### config.mk
export PLATFORM = asap7
export DESIGN_NAME = wb_stage
export DESIGN_NICKNAME = d
export VERILOG_FILES = /design/src/rtl/wb_stage.sv
export SDC_FILE = /design/constraint.sdc
export NUM_CORES = 1
export LEC_CHECK = 0
export BUFFER_PORTS_ARGS = -buffer_cell BUFx4_ASAP7_75t_R
export CORE_MARGIN = 1.2
export CORE_UTILIZATION = 40
export CORNER = BC
export DETAILED_ROUTE_END_ITERATION = 7
export PLACE_DENSITY = 0.77
export SYNTH_ARGS = -nofsm -noshare
export SYNTH_HDL_FRONTEND = slang
export SYNTH_SLANG_ARGS = --single-unit
### constraint.sdc
# times in ps, capacitances in fF
create_clock -name clk -period 290 [get_ports clk]
set_input_delay 14.5 -clock clk [delete_from_list [all_inputs] [get_ports clk]]
set_output_delay 14.5 -clock clk [all_outputs]
set_load 2 [all_outputs]
### src/rtl/wb_stage.sv
// MEM/WB pipeline register with load alignment/extension, misaligned-load detection,
// register-file write/link port drive, WB forwarding source and retired-instruction counter.
module wb_stage #(
    parameter int DW       = 32,
    parameter int LINK_OFS = 4
) (
    input  logic          clk,
    input  logic          rst,
    input  logic          stall_i,
    input  logic          flush_i,
    input  logic          mem_valid_i,
    input  logic          mem_regwrite_i,
    input  logic [4:0]    mem_wa_i,
    input  logic [DW-1:0] mem_alu_i,
    input  logic [DW-1:0] mem_rdata_i,
    input  logic [1:0]    mem_addr_lo_i,
    input  logic [2:0]    mem_ldtype_i,
    input  logic [1:0]    mem_link_i,
    input  logic [4:0]    mem_linkaddr_i,
    input  logic [DW-1:0] mem_pc_i,
    output logic          RegWrite,
    output logic [4:0]    wa_o,
    output logic [DW-1:0] wd_o,
    output logic [1:0]    Link,
    output logic [4:0]    LinkAddr,
    output logic [DW-1:0] LinkData,
    output logic          fwd_valid_o,
    output logic [4:0]    fwd_wa_o,
    output logic [DW-1:0] fwd_wd_o,
    output logic          misalign_o,
    output logic [DW-1:0] instret_o
);

    typedef enum logic [2:0] {
        LD_ALU = 3'b000,
        LD_W   = 3'b001,
        LD_B   = 3'b010,
        LD_BU  = 3'b011,
        LD_H   = 3'b100,
        LD_HU  = 3'b101
    } ld_type_e;

    logic          v_q;
    logic          rw_q;
    logic          mis_q;
    logic [4:0]    wa_q;
    logic [4:0]    la_q;
    logic [1:0]    link_q;
    logic [DW-1:0] wd_q;
    logic [DW-1:0] pc_q;
    logic [DW-1:0] cnt_q;

    logic [7:0]    lane_byte;
    logic [15:0]   lane_half;
    logic [DW-1:0] fmt;
    logic          mis;

    // Load formatting happens before the flops so WB outputs are flop-direct.
    always_comb begin
        // NOTE: every variable gets a default before the case so no path can infer a latch.
        lane_byte = 8'(mem_rdata_i >> {mem_addr_lo_i, 3'b000});
        lane_half = 16'(mem_rdata_i >> {mem_addr_lo_i[1], 4'b0000});
        fmt       = mem_alu_i;
        mis       = 1'b0;
        case (ld_type_e'(mem_ldtype_i))
            LD_W: begin
                fmt = mem_rdata_i;
                mis = (mem_addr_lo_i != 2'b00);
            end
            LD_B:  fmt = {{(DW-8){lane_byte[7]}}, lane_byte};
            LD_BU: fmt = {{(DW-8){1'b0}}, lane_byte};
            LD_H: begin
                fmt = {{(DW-16){lane_half[15]}}, lane_half};
                mis = mem_addr_lo_i[0];
            end
            LD_HU: begin
                fmt = {{(DW-16){1'b0}}, lane_half};
                mis = mem_addr_lo_i[0];
            end
            default: fmt = mem_alu_i;
        endcase
        mis = mis & mem_valid_i;
    end

    always_ff @(posedge clk) begin
        // NOTE: state registers use non-blocking assignments so all flops update from pre-edge values.
        if (rst) begin
            v_q    <= 1'b0;
            rw_q   <= 1'b0;
            mis_q  <= 1'b0;
            wa_q   <= '0;
            la_q   <= '0;
            link_q <= '0;
            wd_q   <= '0;
            pc_q   <= '0;
            cnt_q  <= '0;
        end else if (flush_i) begin
            // Only control is cleared; data flops keep stale, unobservable contents.
            v_q    <= 1'b0;
            rw_q   <= 1'b0;
            link_q <= '0;
            mis_q  <= 1'b0;
        end else if (!stall_i) begin
            v_q    <= mem_valid_i;
            rw_q   <= mem_regwrite_i & ~mis;
            mis_q  <= mis;
            wa_q   <= mem_wa_i;
            la_q   <= mem_linkaddr_i;
            link_q <= mis ? 2'b00 : mem_link_i;
            wd_q   <= fmt;
            pc_q   <= mem_pc_i + DW'(LINK_OFS);
            if (mem_valid_i && !mis) begin
                cnt_q <= cnt_q + 1'b1;
            end
        end
    end

    assign RegWrite    = v_q & rw_q;
    assign Link        = v_q ? link_q : 2'b00;
    assign wa_o        = wa_q;
    assign wd_o        = wd_q;
    assign LinkAddr    = la_q;
    assign LinkData    = pc_q;
    assign fwd_valid_o = RegWrite & (wa_q != 5'd0);
    assign fwd_wa_o    = wa_q;
    assign fwd_wd_o    = wd_q;
    assign misalign_o  = v_q & mis_q;
    assign instret_o   = cnt_q;

endmodule

==> results.tsv, run 1 <==
stage	metric	value	unit
status	status	finished clean	
synth	YS warnings	1	
detailed_routing	DR WL/cell	2.17	um
finish	FF+latch area	32.4	sq um
grt	number of global-route vias before repair	7780	
grt	global-route wire length before repair	3940	um
critical_path	Crit-path slowest cell	OR5x1	
detailed_routing	routed wire length	2580	um
grt	M3 Use GR	18.4	%
synth	post-synthesis cell area	94.6	sq um
critical_path	R2R Setup Slk	28	ps
finish	Layout fillers	1107	
clock_network	Clk Latency, worst-skew pair	52	ps
floorplan	initial core utilization	40.8	%
grt	gr busiest metal	M2	
synth	commonest cells in the synthesized netlist	163 x INVx1, 111 x DFFHQNx1, 82 x BUFx2	
critical_path	Crit path largest cell delay	53	ps
critical_path	Crit path arrival time	306	ps
synth	synth unique cells	32	
synth	Post-Syn Instances	794	
critical_path	crit path max fanout	8	
clock_network	cts bufs inserted	9	
grt	M4 Use GR	3.48	%
grt	grt ovf	0	
floorplan	Die H	17.8	um
timing	fmax	3810	MHz
timing	Setup WS post-layout	27.8	ps
critical_path	CP bufs+invs	0	
timing	final-report hold violation count	0	
timing	final setup TNS	0	ps
synth	synth top area cells	DFFHQNx1 34%, INVx1 7.5%, BUFx2 6.3%	
clock_network	Root Buffer	BUFx4	
pwr	LEAKAGE	80.4	nW
critical_path	CP Cell Sequence	OR4x1 > OR5x1 > OR3x2 > OR5x1 > XNOR2x2 > AND2x2	
synth	FF+latch count, synth	111	
synth	area fraction of the dominant cell type after synthesis	34.2	%
placement	RePlAce Congestion	0.567	
grt	GRT Total Usage	9.57	%
pwr	Pwr Density	10800	mW/mm^2
critical_path	Worst path top cell family by delay	simple AND/OR/NAND/NOR gates	
timing	Period minus WS final	262	ps
critical_path	type of the worst setup path	flip-flop to flip-flop	
finish	Nets	1187	
floorplan	Site Rows	56	
synth	Yosys top cell by area	DFFHQNx1	
critical_path	Worst setup EP type	flip-flop	
finish	Area growth syn-to-layout	34.5	%
timing	relative slew slack	52.2	%
placement	Buffers on Ports	266	
critical_path	crit path launch	instret_o[1]	
synth	simple-gate share of the synthesized area	20.2	%
placement	Place WS	27.6	ps
finish	share of cells above drive strength 1	48.1	%
clock_network	CTS tree	built	
detailed_routing	Initial DRT Pass Iterations	5	
finish	Finished Layout Cells	1185	
timing	final setup vio count	0	
pwr	VDD IR max	4.36	mV
run	Max Cap Viol	0	
timing	unrepaired setup endpoints after global routing	false	
clock_network	clock-pin slew on the worst setup and hold paths	26	ps
synth	syn avg cell area	0.119	sq um
critical_path	CP startpoint kind	flip-flop	
floorplan	die width	17.8	um
timing	Setup Skew	4.94	ps
clock_network	H-tree Lvls	3	
synth	most common cell in the netlist	INVx1	
floorplan	IO Pins	267	
grt	grt M2 use	20.4	%
placement	dpl hpwl	1940	um
synth	asr flop ratio synth	0	%
synth	adder-cell share of the synthesized area	0	%
synth	combinational family with the most area after synthesis	compound AO/OA/AOI/OAI gates	
detailed_routing	DRC violations left	0	
detailed_routing	routed via count	8256	
synth	Top FF cell, synth	DFFHQNx1	
synth	XOR/XNOR Fraction of Synth Area	7.29	%
clock_network	Max clock buf depth	2	
floorplan	die area	316	sq um
detailed_routing	DRT antenna net count	0	
clock_network	clock sink total	111	
hold_path	Hold Crit Class	input port to flip-flop	
placement	placed cell count	1095	
floorplan	core box area	232	sq um
synth	post-synthesis compound-gate area fraction	24.0	%
timing	actual slew at the worst max-slew pin	153	ps
synth	sequential share of the synthesized area	34.2	%
timing	crit share post-route	90.4	%
synth	Syn Nets	913	
finish	multi-input gate area in the final layout	48.7	sq um
detailed_routing	DR iter-0 viols	202	
critical_path	Reg-to-Reg Start	instret_o[1]	
critical_path	WP data required	334	ps
critical_path	crit-path most repeated cell	OR5x1	
hold_path	HP Start	mem_wa_i[0]	
detailed_routing	via density per instance	6.97	
timing	max-slew violation count	0	
grt	largest net degree at the start of global routing	51	
finish	Inserted Diodes	0	
final timing paths:
path	cells after the start	endpoint
worst max-delay path	6	instret_o[18]
worst min-delay path	3	fwd_wa_o[0]
worst max register to register	6	instret_o[18]
worst min register to register	1	fwd_wd_o[10]
state kept, by name, indices dropped and copies added (netlist names):
register	cells
LinkData	32
fwd_wd_o	32
instret_o	32
LinkAddr	5
fwd_wa_o	5
link_q	2
mis_q	1
rw_q	1
v_q	1
layout by cell type (no fill, tap or decap):
master,netlist,layout
BUFx6f,2,1
INVx5,0,1
OAI22x1,1,1
OAI21x1,10,10
AND4x1,11,11
AO222x2,7,7
BUFx4,0,275
AND2x2,47,47
AO221x1,35,35
AND5x1,4,4
CKINVDCx5p33,0,1
XOR2x2,8,8
AOI221x1,8,8
AND3x1,32,32
OA21x2,13,13
XNOR2x2,35,35
AO21x1,45,45
OR4x1,17,17
OR5x1,11,11
BUFx2,82,75
OR2x2,8,8
BUFx3,1,7
OR3x1,36,36
OR3x2,1,1
BUFx12,0,2
AO31x2,3,3
DFFHQNx1,111,111
AOI211x1,2,2
INVx1,163,163
NOR2x1,11,11
AND3x2,2,2
INVx6,0,1
BUFx24,0,1
OA211x2,28,28
AOI21x1,20,20
AO32x1,13,13
NOR3x1,2,2
NAND2x1,25,25
routing by layer:
layer	share of wire [%]	wire, um
M2	36	939
M3	46	1190
M4	9.8	253
M5	7.5	193
M6	0	0
M7	0	0
area by class of cell:
class	count	share of cell area, %
multi-input cells	435	38.3
repair buffers	348	26.2
flip-flops and latches	111	25.4
inverters	163	5.60
well taps	112	2.57
clock buffers	13	1.49
clock inverters	3	0.424
per-stage QoR:
stage / hold WS, ps / total power [mW] / cell area (sq um) / util, %
after floorplan: 25.2 / 0.838 / 94.6 / -
after global placement: 41.9 / 0.974 / 119 / 51.5
after detailed placement: 42.0 / 0.975 / 119 / 51.5
after CTS: 0.170 / 1.37 / 127 / 54.6
after global routing: 0.0468 / 1.41 / 127 / 54.9
final: 2.30 / 1.37 / 127 / 54.9
worst register-to-register path, delay by kind of cell (launching register included):
kind | cells | stage delay [ps]
simple gates | 5 | 182
flops | 1 | 51
xor+xnor | 1 | 22
kinds of logic after synthesis:
| logic type | Yosys count |
|---|---|
| DFF | 111 |
| xor gates and xnor gates | 43 |
| AOI/OAI and AO/OA | 185 |
| and+or+nand+nor | 207 |
| buffers and inverters | 248 |
report_power, final:
part | total [mW] | switching (mW) | leakage (nW) | internal [mW]
logic | 0.355 | 0.151 | 60.3 | 0.204
clock network | 0.392 | 0.210 | 1.92 | 0.182
registers | 0.622 | 0.0155 | 18.1 | 0.606
repair_timing:
item | 4_1_cts | 5_1_grt
hold buffers | 65 | 9
setup buffers | 0 | 0
endpoints found under the hold margin | 40 | 8
gates resized for setup | 0 | 0
Note: power is estimated with default switching activity, not from simulation.
==> run 2: changes to the inputs <==
- CORE_MARGIN: 1.2 -> 1.5
==> results.tsv, run 2 (synthesized netlist as in run 1, its figures left out) <==
stage	metric	value	unit
status	status	finished clean	
clock_network	CTS tree	built	
timing	relative slew slack	46.6	%
critical_path	crit-path most repeated cell	OR5x1	
critical_path	Crit path largest cell delay	52	ps
timing	fmax	3790	MHz
placement	Cell Area, Placed	119	sq um
timing	final-report hold violation count	0	
detailed_routing	routed via count	8255	
critical_path	Worst path top cell family by delay	simple AND/OR/NAND/NOR gates	
grt	GRT Total Usage	9.27	%
floorplan	Site Rows	56	
critical_path	Crit path arrival time	308	ps
critical_path	Crit-path slowest cell	OR5x1	
grt	M4 Use GR	4.05	%
grt	grt M2 use	19.0	%
hold_path	Hold Crit Class	input port to flip-flop	
grt	largest net degree at the start of global routing	54	
finish	share of cells above drive strength 1	48.2	%
critical_path	WP data required	335	ps
critical_path	Reg-to-Reg Start	instret_o[1]	
timing	crit share post-route	90.9	%
clock_network	postcts setup bufs	0	
pwr	VDD IR max	3.66	mV
placement	RePlAce Congestion	0.557	
placement	dpl hpwl	2050	um
hold_path	Worst Hold Depth	4	
floorplan	core box area	232	sq um
run	Max Cap Viol	0	
critical_path	worst r2r path cells	6	
detailed_routing	DR iter-0 viols	196	
detailed_routing	routed wire length	2690	um
detailed_routing	Initial DRT Pass Iterations	4	
clock_network	clock-pin slew on the worst setup and hold paths	29	ps
critical_path	CP startpoint kind	flip-flop	
critical_path	crit path launch	instret_o[1]	
finish	Final Cell Area	128	sq um
critical_path	Worst setup EP type	flip-flop	
timing	actual slew at the worst max-slew pin	171	ps
grt	global-route wire length before repair	4100	um
timing	unrepaired setup endpoints after global routing	false	
placement	Buffers on Ports	266	
detailed_routing	via density per instance	6.95	
grt	grt ovf	0	
pwr	Pwr Density	10600	mW/mm^2
grt	gr busiest metal	M2	
timing	Period minus WS final	264	ps
critical_path	crit path max fanout	7	
detailed_routing	DR WL/cell	2.26	um
timing	max-slew violation count	0	
pwr	LEAKAGE	80.4	nW
detailed_routing	DRC violations left	0	
clock_network	H-tree Lvls	3	
critical_path	CP bufs+invs	0	
clock_network	Clk Latency, worst-skew pair	53	ps
grt	number of global-route vias before repair	7762	
timing	final setup vio count	0	
timing	final setup TNS	0	ps
clock_network	cts bufs inserted	9	
clock_network	Root Buffer	BUFx4	
floorplan	die width	18.4	um
floorplan	initial core utilization	40.8	%
detailed_routing	DRT antenna net count	0	
floorplan	Die H	18.4	um
finish	most frequent cells in the layout	275 x BUFx4, 163 x INVx1, 111 x DFFHQNx1	
finish	most common cell after layout, fill and taps aside	BUFx4	
finish	Area growth syn-to-layout	35.3	%
finish	Nets	1190	
critical_path	CP Cell Sequence	OR4x1 > OR5x1 > OR3x2 > OR5x1 > XNOR2x2 > AND2x2	
floorplan	IO Pins	267	
critical_path	Crit. path cell count	6	
clock_network	clock sink total	111	
grt	M3 Use GR	18.1	%
floorplan	die area	338	sq um
finish	Inserted Diodes	0	
timing	Setup Skew	5.07	ps
hold_path	HP Start	mem_rdata_i[12]	
clock_network	Max clock buf depth	2	
critical_path	type of the worst setup path	flip-flop to flip-flop	
## run 2: worst reg2reg max path: stages, from the launching register on
cell      delay, ps
DFFHQNx1         52
OR4x1            40
OR5x1            52
OR3x2            40
OR5x1            37
XNOR2x2          22
AND2x2           14
## run 2: final timing paths
| check | to | slack, ps |
|---|---|---|
| hold / removal | fwd_wd_o[12] | 2 |
| setup / recovery | instret_o[18] | 26 |
| setup reg to reg | instret_o[18] | 26 |
| hold reg to reg | fwd_wd_o[13] | 44 |
## run 2: what timing repair did
| item | in CTS | in global routing |
|---|---|---|
| hold buffers | 70 | 6 |
| hold endpoints to repair | 42 | 6 |
| gates resized for setup | 0 | 0 |
## run 2: layer usage
metal | routed length (um) | share of wire, %
M2 | 947 | 35
M3 | 1250 | 46
M4 | 284 | 11
M5 | 207 | 7.7
M6 | 0 | 0
M7 | 0 | 0
## run 2: final cells by class
class | instances | area (sq um)
clock buffers | 10 | 1.36
clock inverters | 6 | 1.65
fillers | 1172 | 104
inverters | 163 | 7.13
multi-input cells | 435 | 48.7
flip-flops and latches | 111 | 32.4
well taps | 112 | 3.27
repair buffers | 351 | 33.5
## run 2: through the flow
step	total power, mW	utilization, %	setup slack (ps)	hold WS (ps)	cells
global placement	0.975	51.5	32.4	42.3	1096
global route	1.40	55.2	24.5	0.00577	1188
detailed placement	0.976	51.5	28.6	42.1	1096
finish	1.36	55.2	26.3	2.14	1188
floorplan	0.838	-	52.8	25.2	794
CTS	1.36	55.0	29.4	0.0618	1182
## run 2: power breakdown
| part | switching [mW] | internal, mW | total, mW |
|---|---|---|---|
| clock network | 0.236 | 0.146 | 0.383 |
| logic | 0.152 | 0.204 | 0.356 |
| registers | 0.0154 | 0.607 | 0.622 |
| total | 0.403 | 0.957 | 1.36 |
==> run 3: changes to the inputs <==
- CORE_UTILIZATION: 40 -> 52
- PLACE_DENSITY: 0.77 -> 0.93
==> results.tsv, run 3 (synthesized netlist as in run 1, its figures left out) <==
stage	metric	value	unit
critical_path	type of the worst setup path	flip-flop to flip-flop	
detailed_routing	Initial DRT Pass Iterations	4	
detailed_routing	DR iter-0 viols	224	
critical_path	Crit path largest cell delay	61	ps
hold_path	HP Start	mem_pc_i[1]	
pwr	total power	1.33	mW
critical_path	Crit path arrival time	315	ps
timing	hold slack final	2.14	ps
timing	max-slew violation count	0	
pwr	VDD IR max	3.84	mV
timing	actual slew at the worst max-slew pin	139	ps
pwr	LEAKAGE	79.6	nW
timing	final setup vio count	0	
timing	Period minus WS final	271	ps
pwr	clock share of power	26.7	%
timing	final setup TNS	0	ps
floorplan	die area	272	sq um
clock_network	clock sink total	111	
timing	fmax	3690	MHz
floorplan	core box area	178	sq um
finish	Inserted Diodes	0	
placement	Place WS	20.2	ps
critical_path	CP startpoint kind	flip-flop	
grt	global-route wire length before repair	3970	um
pwr	Sw Ratio	28.4	%
detailed_routing	DRT antenna net count	0	
critical_path	CP Cell Sequence	OR4x1 > OR5x1 > OR3x2 > OR5x1 > XNOR2x2 > AND2x2	
timing	Setup Skew	5.14	ps
detailed_routing	routed wire length	2650	um
detailed_routing	M4 wire length	338	um
floorplan	Site Rows	49	
critical_path	R2R Setup Slk	19	ps
status	status	finished clean	
clock_network	clock-pin slew on the worst setup and hold paths	26	ps
run	Max Cap Viol	0	
grt	GRT Total Usage	11.5	%
timing	relative slew slack	56.5	%
hold_path	Hold Crit Class	input port to flip-flop	
hold_path	Worst Hold Depth	3	
grt	largest net degree at the start of global routing	55	
clock_network	Clk Latency, worst-skew pair	53	ps
detailed_routing	M3 WL post-DR	1220	um
clock_network	Max clock buf depth	2	
clock_network	H-tree Lvls	3	
pwr	Int Power	0.952	mW
detailed_routing	via density per instance	7.18	
timing	Setup WS post-layout	18.8	ps
detailed_routing	M2 wire length	869	um
timing	crit share post-route	93.5	%
critical_path	Crit-path slowest cell	OR5x1	
critical_path	Worst setup EP type	flip-flop	
finish	Nets	1177	
clock_network	CTS tree	built	
finish	share of cells above drive strength 1	47.6	%
floorplan	initial core utilization	53.2	%
critical_path	Reg-to-Reg Start	instret_o[0]	
placement	dpl hpwl	1950	um
finish	most frequent cells in the layout	275 x BUFx4, 163 x INVx1, 111 x DFFHQNx1	
finish	Area growth syn-to-layout	33.2	%
clock_network	cts bufs inserted	9	
pwr	Comb power frac	26.5	%
placement	Buffers on Ports	266	
placement	RePlAce Congestion	0.564	
hold_path	hold path endpoint	LinkData[1]	
floorplan	Die H	16.5	um
finish	most common cell after layout, fill and taps aside	BUFx4	
grt	grt ovf	0	
timing	unrepaired setup endpoints after global routing	false	
floorplan	die width	16.5	um
floorplan	IO Pins	267	
grt	number of global-route vias before repair	7839	
detailed_routing	routed via count	8326	
finish	Layout fillers	788	
pwr	switching power	0.377	mW
critical_path	worst r2r path cells	6	
detailed_routing	DR WL/cell	2.28	um
timing	final-report hold violation count	0	
pwr	Pwr Density	10600	mW/mm^2
critical_path	WP data required	334	ps
critical_path	crit path max fanout	11	
clock_network	Root Buffer	BUFx4	
critical_path	crit-path most repeated cell	OR5x1	
critical_path	reg-to-reg endpoint	instret_o[18]	
detailed_routing	DRC violations left	0	
pwr	part of the power in registers	46.8	%
==> run 3: through the flow <==
step           cell area, sq um  util (%)  std cells
6_report                    126      70.8       1160
5_1_grt                     126      70.8       1160
4_1_cts                     126      70.8       1158
3_5_place_dp                119      66.8       1080
3_3_place_gp                119      66.8       1080
2_1_floorplan              94.6         -        794
==> run 3: worst max path at each step <==
stage	startpoint	end	slack, ps	cells after the start
after floorplan	instret_o[1]	instret_o[18]	53	6
after global placement	instret_o[0]	instret_o[18]	23	6
after detailed placement	instret_o[0]	instret_o[18]	20	6
after CTS	instret_o[0]	instret_o[18]	22	6
after global routing	instret_o[0]	instret_o[18]	14	6
final	instret_o[0]	instret_o[18]	19	6
==> run 3: worst max-delay path: cells and delay by family, from the launching register on <==
kind | cells | cell delay (ps)
simple gates | 5 | 188
flops | 1 | 51
xor+xnor | 1 | 21
==> run 3: timing repair <==
action	CTS	global route
gates resized for setup	0	0
hold endpoints to repair	37	2
setup buffers	0	0
hold buffers	63	2
==> run 3: area by class of cell <==
cell class / count / area [sq um] / share of cell area [%]
clock buffer: 12 / 1.55 / 1.23
clock inverter: 3 / 0.816 / 0.648
inverter: 163 / 7.13 / 5.66
multi-input combinational: 435 / 48.7 / 38.7
sequential: 111 / 32.4 / 25.7
tap: 98 / 2.86 / 2.27
timing repair buffer: 338 / 32.6 / 25.8
==> run 3: power by group through the flow <==
stage | Clock, mW | Combinational (mW) | Sequential, mW
after floorplan | 0 | 0.196 | 0.642
after CTS | 0.357 | 0.350 | 0.621
after detailed placement | 0 | 0.330 | 0.644
final | 0.356 | 0.352 | 0.622
after global routing | 0.373 | 0.365 | 0.623
after global placement | 0 | 0.328 | 0.644
==> run 3: routing by layer <==
| layer | vias up | share of wire [%] | GRT usage, % |
|---|---|---|---|
| M3 | 657 | 46 | 22.6 |
| M1 | 3190 | - | - |
| M2 | 4303 | 33 | 23.3 |
| M7 | - | 0 | 0 |
| M6 | 0 | 0 | 0 |
| M5 | 2 | 8.4 | 5.69 |
| M4 | 174 | 13 | 4.81 |
